File: src/rtl/alu_arb_pkg.sv
// alu_arb_pkg
// Shared types and constants for the two-requester ALU arbiter.
//   state_t    : control FSM states (IDLE, EXEC, RESP)
//   CMD_*      : ALU command encodings (4-bit)
package alu_arb_pkg;

  typedef enum logic [1:0] {
    IDLE = 2'd0,
    EXEC = 2'd1,
    RESP = 2'd2
  } state_t;

  localparam int CMD_W = 4;

  localparam logic [CMD_W-1:0] CMD_ADD  = 4'b0000;
  localparam logic [CMD_W-1:0] CMD_SHL  = 4'b0001;
  localparam logic [CMD_W-1:0] CMD_SHR  = 4'b0010;
  localparam logic [CMD_W-1:0] CMD_MOV  = 4'b0011;
  localparam logic [CMD_W-1:0] CMD_OR   = 4'b0100;
  localparam logic [CMD_W-1:0] CMD_XOR  = 4'b0101;
  localparam logic [CMD_W-1:0] CMD_AND  = 4'b0110;
  localparam logic [CMD_W-1:0] CMD_ADDI = 4'b0111;
  localparam logic [CMD_W-1:0] CMD_BNE  = 4'b1000;
  localparam logic [CMD_W-1:0] CMD_BEQ  = 4'b1001;
  localparam logic [CMD_W-1:0] CMD_MOVI = 4'b1010;
  localparam logic [CMD_W-1:0] CMD_CMP  = 4'b1101;
  localparam logic [CMD_W-1:0] CMD_NOP  = 4'b1111;

endpackage

File: src/rtl/rr_arbiter2.sv
// rr_arbiter2
// Combinational two-way round-robin grant.
//   valid[1:0]  : request lines
//   last_grant  : index of the requester granted most recently
//   grant[1:0]  : one-hot (or zero) grant
module rr_arbiter2 (
  input  logic [1:0] valid,
  input  logic       last_grant,
  output logic [1:0] grant
);

  // A lone requester always wins; on a tie the one that did not win last time goes.
  always_comb begin
    grant    = 2'b00;
    grant[0] = valid[0] & (~valid[1] | last_grant);
    grant[1] = valid[1] & (~valid[0] | ~last_grant);
  end

endmodule

File: src/rtl/alu_arbiter.sv
// alu_arbiter
// Shares one combinational ALU between the execute stage (requester 0) and the
// branch unit (requester 1). One operation is in flight at a time:
// accept -> EXEC (drive ALU, capture results) -> RESP (hold until rsp_ready).
// Ports:
//   clk, reset                      : clock, synchronous active-high reset
//   req_valid/req_ready[1:0]        : per-requester request handshake
//   req_cmd0/1, req_a0/b0/a1/b1     : command and operands per requester
//   req_sci[1:0]                    : shift carry-in per requester
//   alu_cmd, alu_inA, alu_inB, alu_sci : drive to the shared ALU
//   alu_rslt, alu_sco/pari/zero/equal  : ALU results, same cycle
//   rsp_valid/rsp_ready             : response handshake
//   rsp_id                          : requester owning the response
//   rsp_rslt, rsp_sco/pari/zero/equal  : captured ALU results
module alu_arbiter
  import alu_arb_pkg::*;
#(
  parameter int DW = 8,
  parameter int CW = 4
) (
  input  logic          clk,
  input  logic          reset,
  input  logic [1:0]    req_valid,
  output logic [1:0]    req_ready,
  input  logic [CW-1:0] req_cmd0,
  input  logic [CW-1:0] req_cmd1,
  input  logic [DW-1:0] req_a0,
  input  logic [DW-1:0] req_b0,
  input  logic [DW-1:0] req_a1,
  input  logic [DW-1:0] req_b1,
  input  logic [1:0]    req_sci,
  output logic [CW-1:0] alu_cmd,
  output logic [DW-1:0] alu_inA,
  output logic [DW-1:0] alu_inB,
  output logic          alu_sci,
  input  logic [DW-1:0] alu_rslt,
  input  logic          alu_sco,
  input  logic          alu_pari,
  input  logic          alu_zero,
  input  logic          alu_equal,
  output logic          rsp_valid,
  input  logic          rsp_ready,
  output logic          rsp_id,
  output logic [DW-1:0] rsp_rslt,
  output logic          rsp_sco,
  output logic          rsp_pari,
  output logic          rsp_zero,
  output logic          rsp_equal
);

  // NOP is the all-ones command at any command width.
  localparam logic [CW-1:0] NOP_CMD = {CW{1'b1}};

  state_t        state, state_next;
  logic          last_grant;
  logic [1:0]    grant;
  logic          accept;
  logic          accept_id;

  logic [CW-1:0] op_cmd;
  logic [DW-1:0] op_a;
  logic [DW-1:0] op_b;
  logic          op_sci;
  logic          op_id;

  rr_arbiter2 u_arb (
    .valid      (req_valid),
    .last_grant (last_grant),
    .grant      (grant)
  );

  // Operand registers feed the ALU permanently so its inputs never float;
  // only the command is forced to NOP while idle.
  assign alu_inA   = op_a;
  assign alu_inB   = op_b;
  assign alu_sci   = op_sci;
  assign accept_id = grant[1];

  always_comb begin
    state_next = state;
    req_ready  = 2'b00;
    rsp_valid  = 1'b0;
    accept     = 1'b0;
    alu_cmd    = op_cmd;
    case (state)
      IDLE: begin
        alu_cmd   = NOP_CMD;
        req_ready = req_valid & grant;
        if (|(req_valid & grant)) begin
          accept     = 1'b1;
          state_next = EXEC;
        end
      end
      EXEC: begin
        state_next = RESP;
      end
      RESP: begin
        rsp_valid = 1'b1;
        if (rsp_ready) begin
          state_next = IDLE;
        end
      end
      default: begin
        state_next = IDLE;
      end
    endcase
  end

  // Operands latch on accept, results latch at the end of the single EXEC cycle.
  always_ff @(posedge clk) begin
    if (reset) begin
      state      <= IDLE;
      last_grant <= 1'b1;
      op_cmd     <= '0;
      op_a       <= '0;
      op_b       <= '0;
      op_sci     <= 1'b0;
      op_id      <= 1'b0;
      rsp_id     <= 1'b0;
      rsp_rslt   <= '0;
      rsp_sco    <= 1'b0;
      rsp_pari   <= 1'b0;
      rsp_zero   <= 1'b0;
      rsp_equal  <= 1'b0;
    end else begin
      state <= state_next;
      if (accept) begin
        op_cmd     <= accept_id ? req_cmd1 : req_cmd0;
        op_a       <= accept_id ? req_a1 : req_a0;
        op_b       <= accept_id ? req_b1 : req_b0;
        op_sci     <= req_sci[accept_id];
        op_id      <= accept_id;
        last_grant <= accept_id;
      end
      if (state == EXEC) begin
        rsp_id    <= op_id;
        rsp_rslt  <= alu_rslt;
        rsp_sco   <= alu_sco;
        rsp_pari  <= alu_pari;
        rsp_zero  <= alu_zero;
        rsp_equal <= alu_equal;
      end
    end
  end

endmodule

File: config.mk
export PLATFORM = ihp-sg13g2
export DESIGN_NAME = alu_arbiter
export DESIGN_NICKNAME = d
export VERILOG_FILES = /design/src/rtl/alu_arb_pkg.sv /design/src/rtl/rr_arbiter2.sv /design/src/rtl/alu_arbiter.sv
export SDC_FILE = /design/constraint.sdc
export NUM_CORES = 1
export LEC_CHECK = 0
export BUFFER_PORTS_ARGS = -buffer_cell sg13g2_buf_2
export CORE_MARGIN = 22
export CORE_UTILIZATION = 44
export DETAILED_ROUTE_END_ITERATION = 8
export HOLD_SLACK_MARGIN = 0.02
export PLACE_DENSITY = 0.82
export SLEW_MARGIN = 10
export SYNTH_ARGS = -nofsm -noshare
export SYNTH_HDL_FRONTEND = slang
export SYNTH_SLANG_ARGS = --single-unit
export TNS_END_PERCENT = 10
File: constraint.sdc
create_clock -name clk -period 0.9 [get_ports clk]
set_clock_uncertainty 0.05 [all_clocks]
set_input_delay 0.135 -clock clk [delete_from_list [all_inputs] [get_ports clk]]
set_output_delay 0.135 -clock clk [all_outputs]
set_load 0.02 [all_outputs]
==> flow_summary.ini, run 1 <==
[pwr]
ir_drop_mv = 9.011
pwr_density_cell_nw_per_um2 = 758.6
p_leak_nw = 211.7

[worst_setup_path]
critPathBufInv = 2
crit_arrival_ps = 840
cp_max_fo = 6
worstSetupPathType = reg2out
critPathMaxStageDelay_ps = 200
path_cells = or2_2 -> buf_8 -> nand2_2 -> buf_8
crit_family = simple AND/OR/NAND/NOR gates
slowest_stage = or2_2
cp.required_ps = 710
cpMostUsedCell = buf_8
critPathCaptureType = primary output
cp-start-kind = flop

[final_layout]
diodes = 0
layout_common_cells = buf_2 (105), a221oi_1 (42), tiehi (38)
area_growth_pct = 48.31
n_fill_cell = 427
final_common_cell = buf_2
nets = 467
drive_above_1_share = 0.3799

[timing]
worst_pin_slew_ps = 165.0
setup_viol = 35
tns_ps = -2381
worst_slack_ps = -123.3
whs_ps = 28.39
finalMaxSlewViolations = 0
rsz0062_at_grt = true
drv_fanout = 0
max_freq_ghz = 0.9772
maxSlewHeadroom = 0.9342
hold_viol = 0
period_share = 1.137
fin_crit_ps = 1023

[routing]
route.detailed.drc = 0
viasPerCell = 5.578
drt_pass1_iterations = 4
ant_nets = 0
num_vias = 2276
wl_um = 10150
routedWlPerCell_um = 24.89
initialDrtViolationCount = 209

[logic_synthesis]
synth.distinct_cells = 22
seq_area_frac_synth = 0.4879
ys_top_cells_by_area = dfrbpq_1 (49%), a221oi_1 (16%), nand2_1 (5.9%)
synth_area_per_cell_um2 = 16.24
ys_seq_elements = 38
synthesis.instances = 235
ys_warn_count = 1
synth_area_um2 = 3816
synth_top_area_frac = 0.4879
yosysTopAreaCell = dfrbpq_1

[clock_network]
clk_latency_ps = 220
cts-root-buf = buf_4
clock-sinks = 38
cts_tree = done
path_clk_slew_ps = 40
cts_made_buffers = 9
h-tree-depth = 3
clockBufferDepth = 2

[hold_path]
hold_path_class = in2reg

[global_routing]
antenna_found_initial = 0
overflow = 0
grt_max_degree = 9
grtUsageTotal = 0.07369
grt_pass1_vias = 2358
grt_pass1_wl_um = 15480

[die]
start_util = 0.4540
row_count = 24
design.portCount = 96
n_tap_cell = 0
core-area_um2 = 8404
die_height_um = 137.1
dieArea_um2 = 18800
die_w_um = 137.1

[placement]
gp_congestion = 0.5480
place.port_buffers = 95
post-dp-hpwl_um = 7894

[status]
status = finished, violations left
failed_checks = negative setup slack

[job]
drv_cap = 0
per-stage QoR:
stage | area [um^2] | worst slack (ps) | instances | utilization | power, W
3_5_place_dp | 5157 | -78.26 | 386 | 0.6136 | 0.003387
3_3_place_gp | 5157 | -6.893 | 386 | 0.6136 | 0.003362
5_1_grt | 5659 | -196.0 | 408 | 0.6734 | 0.004478
4_1_cts | 5499 | -141.8 | 402 | 0.6544 | 0.004261
2_1_floorplan | 4091 | 53.16 | 272 | - | 0.003030
6_report | 5659 | -123.3 | 408 | 0.6734 | 0.004293
worst reg2reg max path: cells and delay by family (launching register included):
kind / cells / stage delay (ps)
AND/OR/NAND/NOR: 2 / 160
buffers and inverters: 3 / 280
AO/OA/AOI/OAI: 1 / 170
flip-flops: 1 / 190
cells in the mapped netlist:
cell type  count
o21ai_1       23
buf_4          7
nor2b_1        3
a221oi_1      42
nor2_1         1
tiehi          1
buf_2          8
dfrbpq_1      38
buf_1          7
nor3_1         1
inv_1         23
and2_1        22
inv_4          1
nand2_2        1
a21oi_1       16
or2_1          1
nand2b_1       2
buf_8          3
nor2_2         2
nand3_1        1
nand2_1       31
nand2b_2       1
per-layer routing:
layer	track usage	vias to the layer above	share of wire	wire, um
Metal4	0.003192	0	0.055	561
Metal2	0.2062	1018	0.56	5656
Metal3	0.09967	85	0.39	3936
Metal1	-	1173	-	-
Metal5	0	-	0	0
state kept, by name, indices dropped and copies added (netlist names), 2 cells and up:
signal / cells
alu_inA: 8
alu_inB: 8
rsp_rslt: 8
op_cmd: 4
state: 2
report_power, final:
| part | internal [W] | switching (W) |
|---|---|---|
| registers | 0.00248 | 0.0000464 |
| logic | 0.000511 | 0.000501 |
| clock network | 0.000373 | 0.000379 |
| total | 0.00337 | 0.000927 |
final timing paths:
kind / start / slack [ps] / cells after the start / to
min reg2reg: rsp_zero$_SDFFE_PP0P_ / 250 / 2 / rsp_zero$_SDFFE_PP0P_
min: reset / 30 / 2 / state[0]$_SDFFE_PP0P_
max reg2reg: state[1]$_SDFFE_PP0P_ / -110 / 6 / alu_inA[3]$_SDFFE_PP0P_
max: state[1]$_SDFFE_PP0P_ / -120 / 4 / alu_cmd[1]
cells by family after synthesis:
kind of cell           count (synthesis)  synth area share
AO/OA/AOI/OAI                         81            0.2525
buffers and inverters                 49            0.1132
flip-flops                            38            0.4879
other                                  1          0.001902
AND/OR/NAND/NOR                       66            0.1446
area by class of cell:
cell class              count  area (um^2)  area share
clock buffers               9        130.6     0.02308
clock inverters             2        10.89    0.001924
inverters                  24        136.1     0.02405
multi-input cells         147         1553      0.2744
flip-flops and latches     38         1865      0.3296
tie cells                  38        275.8     0.04873
repair buffers            150         1687      0.2982
timing repair:
item	4_1_cts	5_1_grt
hold buffers	0	4
setup buffers	6	2
resized for setup	23	18
endpoints found under the setup margin	27	43
endpoints found under the hold margin	0	4
pin swaps	14	8
Note: power is estimated with default switching activity, not from simulation.
==> run 2: changes to the inputs <==
--- a/config.mk
+++ b/config.mk
@@ -5,12 +5,12 @@
 export SDC_FILE = /design/constraint.sdc
 export NUM_CORES = 1
 export LEC_CHECK = 0
-export BUFFER_PORTS_ARGS = -buffer_cell sg13g2_buf_2
 export CORE_MARGIN = 22
 export CORE_UTILIZATION = 44
 export DETAILED_ROUTE_END_ITERATION = 8
+export DONT_BUFFER_PORTS = 1
 export HOLD_SLACK_MARGIN = 0.02
-export PLACE_DENSITY = 0.82
+export PLACE_DENSITY = 0.69
 export SLEW_MARGIN = 10
 export SYNTH_ARGS = -nofsm -noshare
 export SYNTH_HDL_FRONTEND = slang
==> flow_summary.ini, run 2 (synthesized netlist as in run 1, its figures left out) <==
[timing]
rsz0062_at_grt = true
maxSlewHeadroom = 0.9294
period_share = 1.158
worst_pin_slew_ps = 176.9
hold_viol = 38
setup_viol = 13
fin_crit_ps = 1042
finalMaxSlewViolations = 0
whs_ps = -88.17
drv_fanout = 0
tns_ps = -1132
max_freq_ghz = 0.9599
worst_slack_ps = -141.8

[global_routing]
grt_pass1_wl_um = 13390
grt_pass1_vias = 1892
grtUsageTotal = 0.06534
grt_max_degree = 39
overflow = 0
antenna_found_initial = 0

[clock_network]
cts-root-buf = buf_4
clockBufferDepth = 2
cts_made_buffers = 9
path_clk_slew_ps = 50
h-tree-depth = 3
clock-sinks = 38
clk_latency_ps = 230
cts_tree = done

[die]
row_count = 24
die_w_um = 137.1
n_tap_cell = 0
core-area_um2 = 8404
die_height_um = 137.1
design.portCount = 96
start_util = 0.4540
dieArea_um2 = 18800

[placement]
post-dp-hpwl_um = 6905
gp_congestion = 0.5495
place.port_buffers = 0
postPlaceCellArea_um2 = 4200

[status]
failed_checks = negative hold slack, negative setup slack
status = finished, violations left

[routing]
num_vias = 1818
viasPerCell = 6.080
dr_wl_metal4_um = 152
initialDrtViolationCount = 118
route.detailed.drc = 0
ant_nets = 0
maxUsedRoutingLayer = Metal4
wl_um = 8882
wl_metal3_um = 4109
drt_pass1_iterations = 4
routedWlPerCell_um = 29.71
drt-metal2-wl_um = 4621

[hold_path]
hold_path_class = in2reg
min_path_cells = 1

[worst_setup_path]
cp.required_ps = 710
critPathCaptureType = primary output
crit_arrival_ps = 860
cp-start-kind = flop
cp_max_fo = 7
worstSetupPathType = reg2out
reg2reg_depth = 6
regToRegSetupSlack_ps = -70

[pwr]
ir_drop_mv = 7.621
pwr_density_cell_nw_per_um2 = 887.5
p_leak_nw = 264.4

[final_layout]
utilization = 0.5395
drive_above_1_share = 0.1773
layout_common_cells = a221oi_1 (42), tiehi (38), dfrbpq_1 (36)
design_area_um2 = 4534
area_growth_pct = 18.83
nets = 358
diodes = 0
final_common_cell = a221oi_1

[job]
drv_cap = 0
-- run 2: worst max-delay path, stage by stage (launching register included) --
cell and delay [ps]:
dfrbpq_2 200, or2_1 120, buf_8 90, nor3_2 100, buf_8 110
-- run 2: routing by layer --
metal,vias up,global-route usage
Metal1,954,-
Metal5,-,0
Metal2,830,0.1633
Metal3,34,0.1052
Metal4,0,0
-- run 2: final timing paths --
check / start / endpoint
worst max-delay path: state[0]$_SDFFE_PP0P_ / req_ready[0]
worst min-delay path: reset / rsp_rslt[1]$_SDFFE_PP0P_
worst max register to register: state[0]$_SDFFE_PP0P_ / alu_inB[3]$_SDFFE_PP0P_
worst min register to register: op_id$_SDFFE_PP0P_ / rsp_id$_SDFFE_PP0P_
-- run 2: area by class of cell --
| class | count | area (um^2) |
|---|---|---|
| repair buffers | 41 | 571.5 |
| multi-input cells | 147 | 1542 |
| fillers | 475 | 3870 |
| inverters | 24 | 137.9 |
| tie cells | 38 | 275.8 |
| clock inverters | 2 | 10.89 |
| flip-flops and latches | 38 | 1865 |
| clock buffers | 9 | 130.6 |
-- run 2: stage by stage --
step	std cells	power [W]	setup WS (ps)
after CTS	299	0.004016	-146.0
after global placement	286	0.003171	16.52
after floorplan	272	0.003030	53.16
after detailed placement	286	0.003184	-9.995
after global routing	299	0.004195	-195.0
final	299	0.004024	-141.8
-- run 2: what timing repair did --
item | in CTS | in global routing
endpoints found under the hold margin | 38 | 38
endpoints found under the setup margin | 31 | 41
gates resized for setup | 22 | 13
setup buffers | 2 | 0
cloned | 0 | 0
pin swaps | 8 | 7
-- run 2: report_power, final --
| group | switching [W] | internal [W] | total [W] |
|---|---|---|---|
| logic | 0.000328 | 0.000319 | 0.000647 |
| clock network | 0.000387 | 0.000373 | 0.000760 |
| registers | 0.000134 | 0.00248 | 0.00262 |
==> run 3: changes to the inputs <==
--- a/config.mk
+++ b/config.mk
@@ -15,4 +15,4 @@
 export SYNTH_ARGS = -nofsm -noshare
 export SYNTH_HDL_FRONTEND = slang
 export SYNTH_SLANG_ARGS = --single-unit
-export TNS_END_PERCENT = 10
+export TNS_END_PERCENT = 50
==> flow_summary.ini, run 3 (synthesized netlist as in run 1, its figures left out) <==
[status]
status = finished, violations left
failed_checks = negative hold slack, negative setup slack

[worst_setup_path]
slowest_stage = dfrbpq_2
path_cells = or2_1 -> buf_8 -> nor3_2 -> buf_8
cp-start-kind = flop
reg2reg_depth = 9
rr_startpoint = state[0]$_SDFFE_PP0P_
crit_arrival_ps = 850
cp_max_fo = 7
critPathMaxStageDelay_ps = 190
critPathCaptureType = primary output
cp.required_ps = 710
r2r_end = op_id$_SDFFE_PP0P_
worstSetupPathType = reg2out
cpMostUsedCell = buf_8
regToRegSetupSlack_ps = -120

[final_layout]
nets = 369
drive_above_1_share = 0.1742
diodes = 0
final_common_cell = a221oi_1
layout_common_cells = a221oi_1 (42), tiehi (38), dfrbpq_1 (36)
area_growth_pct = 21.73

[hold_path]
hold_path_class = in2reg
min_path_cells = 1
min_from = reset
holdPathEnd = state[0]$_SDFFE_PP0P_

[routing]
initialDrtViolationCount = 111
routedWlPerCell_um = 28.83
drt_pass1_iterations = 4
wl_um = 8936
num_vias = 1894
viasPerCell = 6.110
ant_nets = 0
route.detailed.drc = 0

[pwr]
p_leak_nw = 258.9
ir_drop_mv = 8.389
pwr_density_cell_nw_per_um2 = 875.3

[clock_network]
cts-root-buf = buf_4
h-tree-depth = 3
cts_made_buffers = 9
clk_latency_ps = 230
path_clk_slew_ps = 50
clockBufferDepth = 2
cts_tree = done
clock-sinks = 38

[timing]
drv_fanout = 0
maxSlewHeadroom = 0.9309
tns_ps = -2603
worst_slack_ps = -131.1
whs_ps = -88.63
setup_viol = 29
worst_pin_slew_ps = 173.3
hold_viol = 38
period_share = 1.146
max_freq_ghz = 0.9699
rsz0062_at_grt = true
fin_crit_ps = 1031
finalMaxSlewViolations = 0

[global_routing]
grt_pass1_wl_um = 13450
grtUsageTotal = 0.06555
antenna_found_initial = 0
grt_max_degree = 39
grt_pass1_vias = 1915
overflow = 0

[die]
n_tap_cell = 0
core-area_um2 = 8404
row_count = 24
die_height_um = 137.1
die_w_um = 137.1
start_util = 0.4540
dieArea_um2 = 18800
design.portCount = 96

[job]
drv_cap = 0

[placement]
pre_cts_ws_ps = -9.995
gp_congestion = 0.5495
place.port_buffers = 0
post-dp-hpwl_um = 6905
## run 3: changes by cell type in the layout (fill, tap and decap cells not counted), sizes merged
cell,before,now
buf,50,61
## run 3: critical path, delay by kind of cell (launching register included)
kind,cells,cell delay [ps]
AND/OR/NAND/NOR,2,220
buffers and inverters,2,210
flip-flops,1,190
## run 3: area by class of cell
type	count	area [um^2]
multi-input combinational	147	1546
clock inverter	2	10.89
sequential	38	1865
tie	38	275.8
inverter	24	137.9
timing repair buffer	52	678.6
fill	473	3759
clock buffer	9	130.6
## run 3: report_power, final
part | internal, W | total [W] | switching [W]
clock network | 0.000373 | 0.000760 | 0.000387
registers | 0.00248 | 0.00262 | 0.000134
logic | 0.000350 | 0.000689 | 0.000339
## run 3: worst max-delay path by stage
stage                                    end                  start  cells past startpoint
global placement       rsp_zero$_SDFFE_PP0P_  state[0]$_SDFFE_PP0P_                      5
finish                          req_ready[0]  state[0]$_SDFFE_PP0P_                      4
floorplan            alu_inB[0]$_SDFFE_PP0P_  state[0]$_SDFFE_PP0P_                      5
detailed placement  rsp_rslt[7]$_SDFFE_PP0P_  state[0]$_SDFFE_PP0P_                      5
CTS                               alu_cmd[3]  state[0]$_SDFFE_PP0P_                      5
global route         alu_inA[5]$_SDFFE_PP0P_  state[0]$_SDFFE_PP0P_                      6
## run 3: what timing repair did
item / 4_1_cts / 5_1_grt
setup buffers: 8 / 5
endpoints found under the setup margin: 31 / 42
pin swaps: 8 / 21
endpoints found under the hold margin: 38 / 38
gates resized for setup: 24 / 12
## run 3: per-stage QoR
step                        util  instances  cell area (um^2)  total power, W
after floorplan                -        272              4091        0.003030
after global placement    0.4998        286              4200        0.003171
after detailed placement  0.4998        286              4200        0.003184
after CTS                 0.5380        305              4521        0.004032
after global routing      0.5527        310              4645        0.004236
final                     0.5527        310              4645        0.004066
## run 3: layer usage
metal   wire length, um  vias to the layer above  GRT usage
Metal1                -                      975          -
Metal2             4609                      880     0.1643
Metal3             4152                       39     0.1052
Metal4              173                        0          0
Metal5                0                        -          0
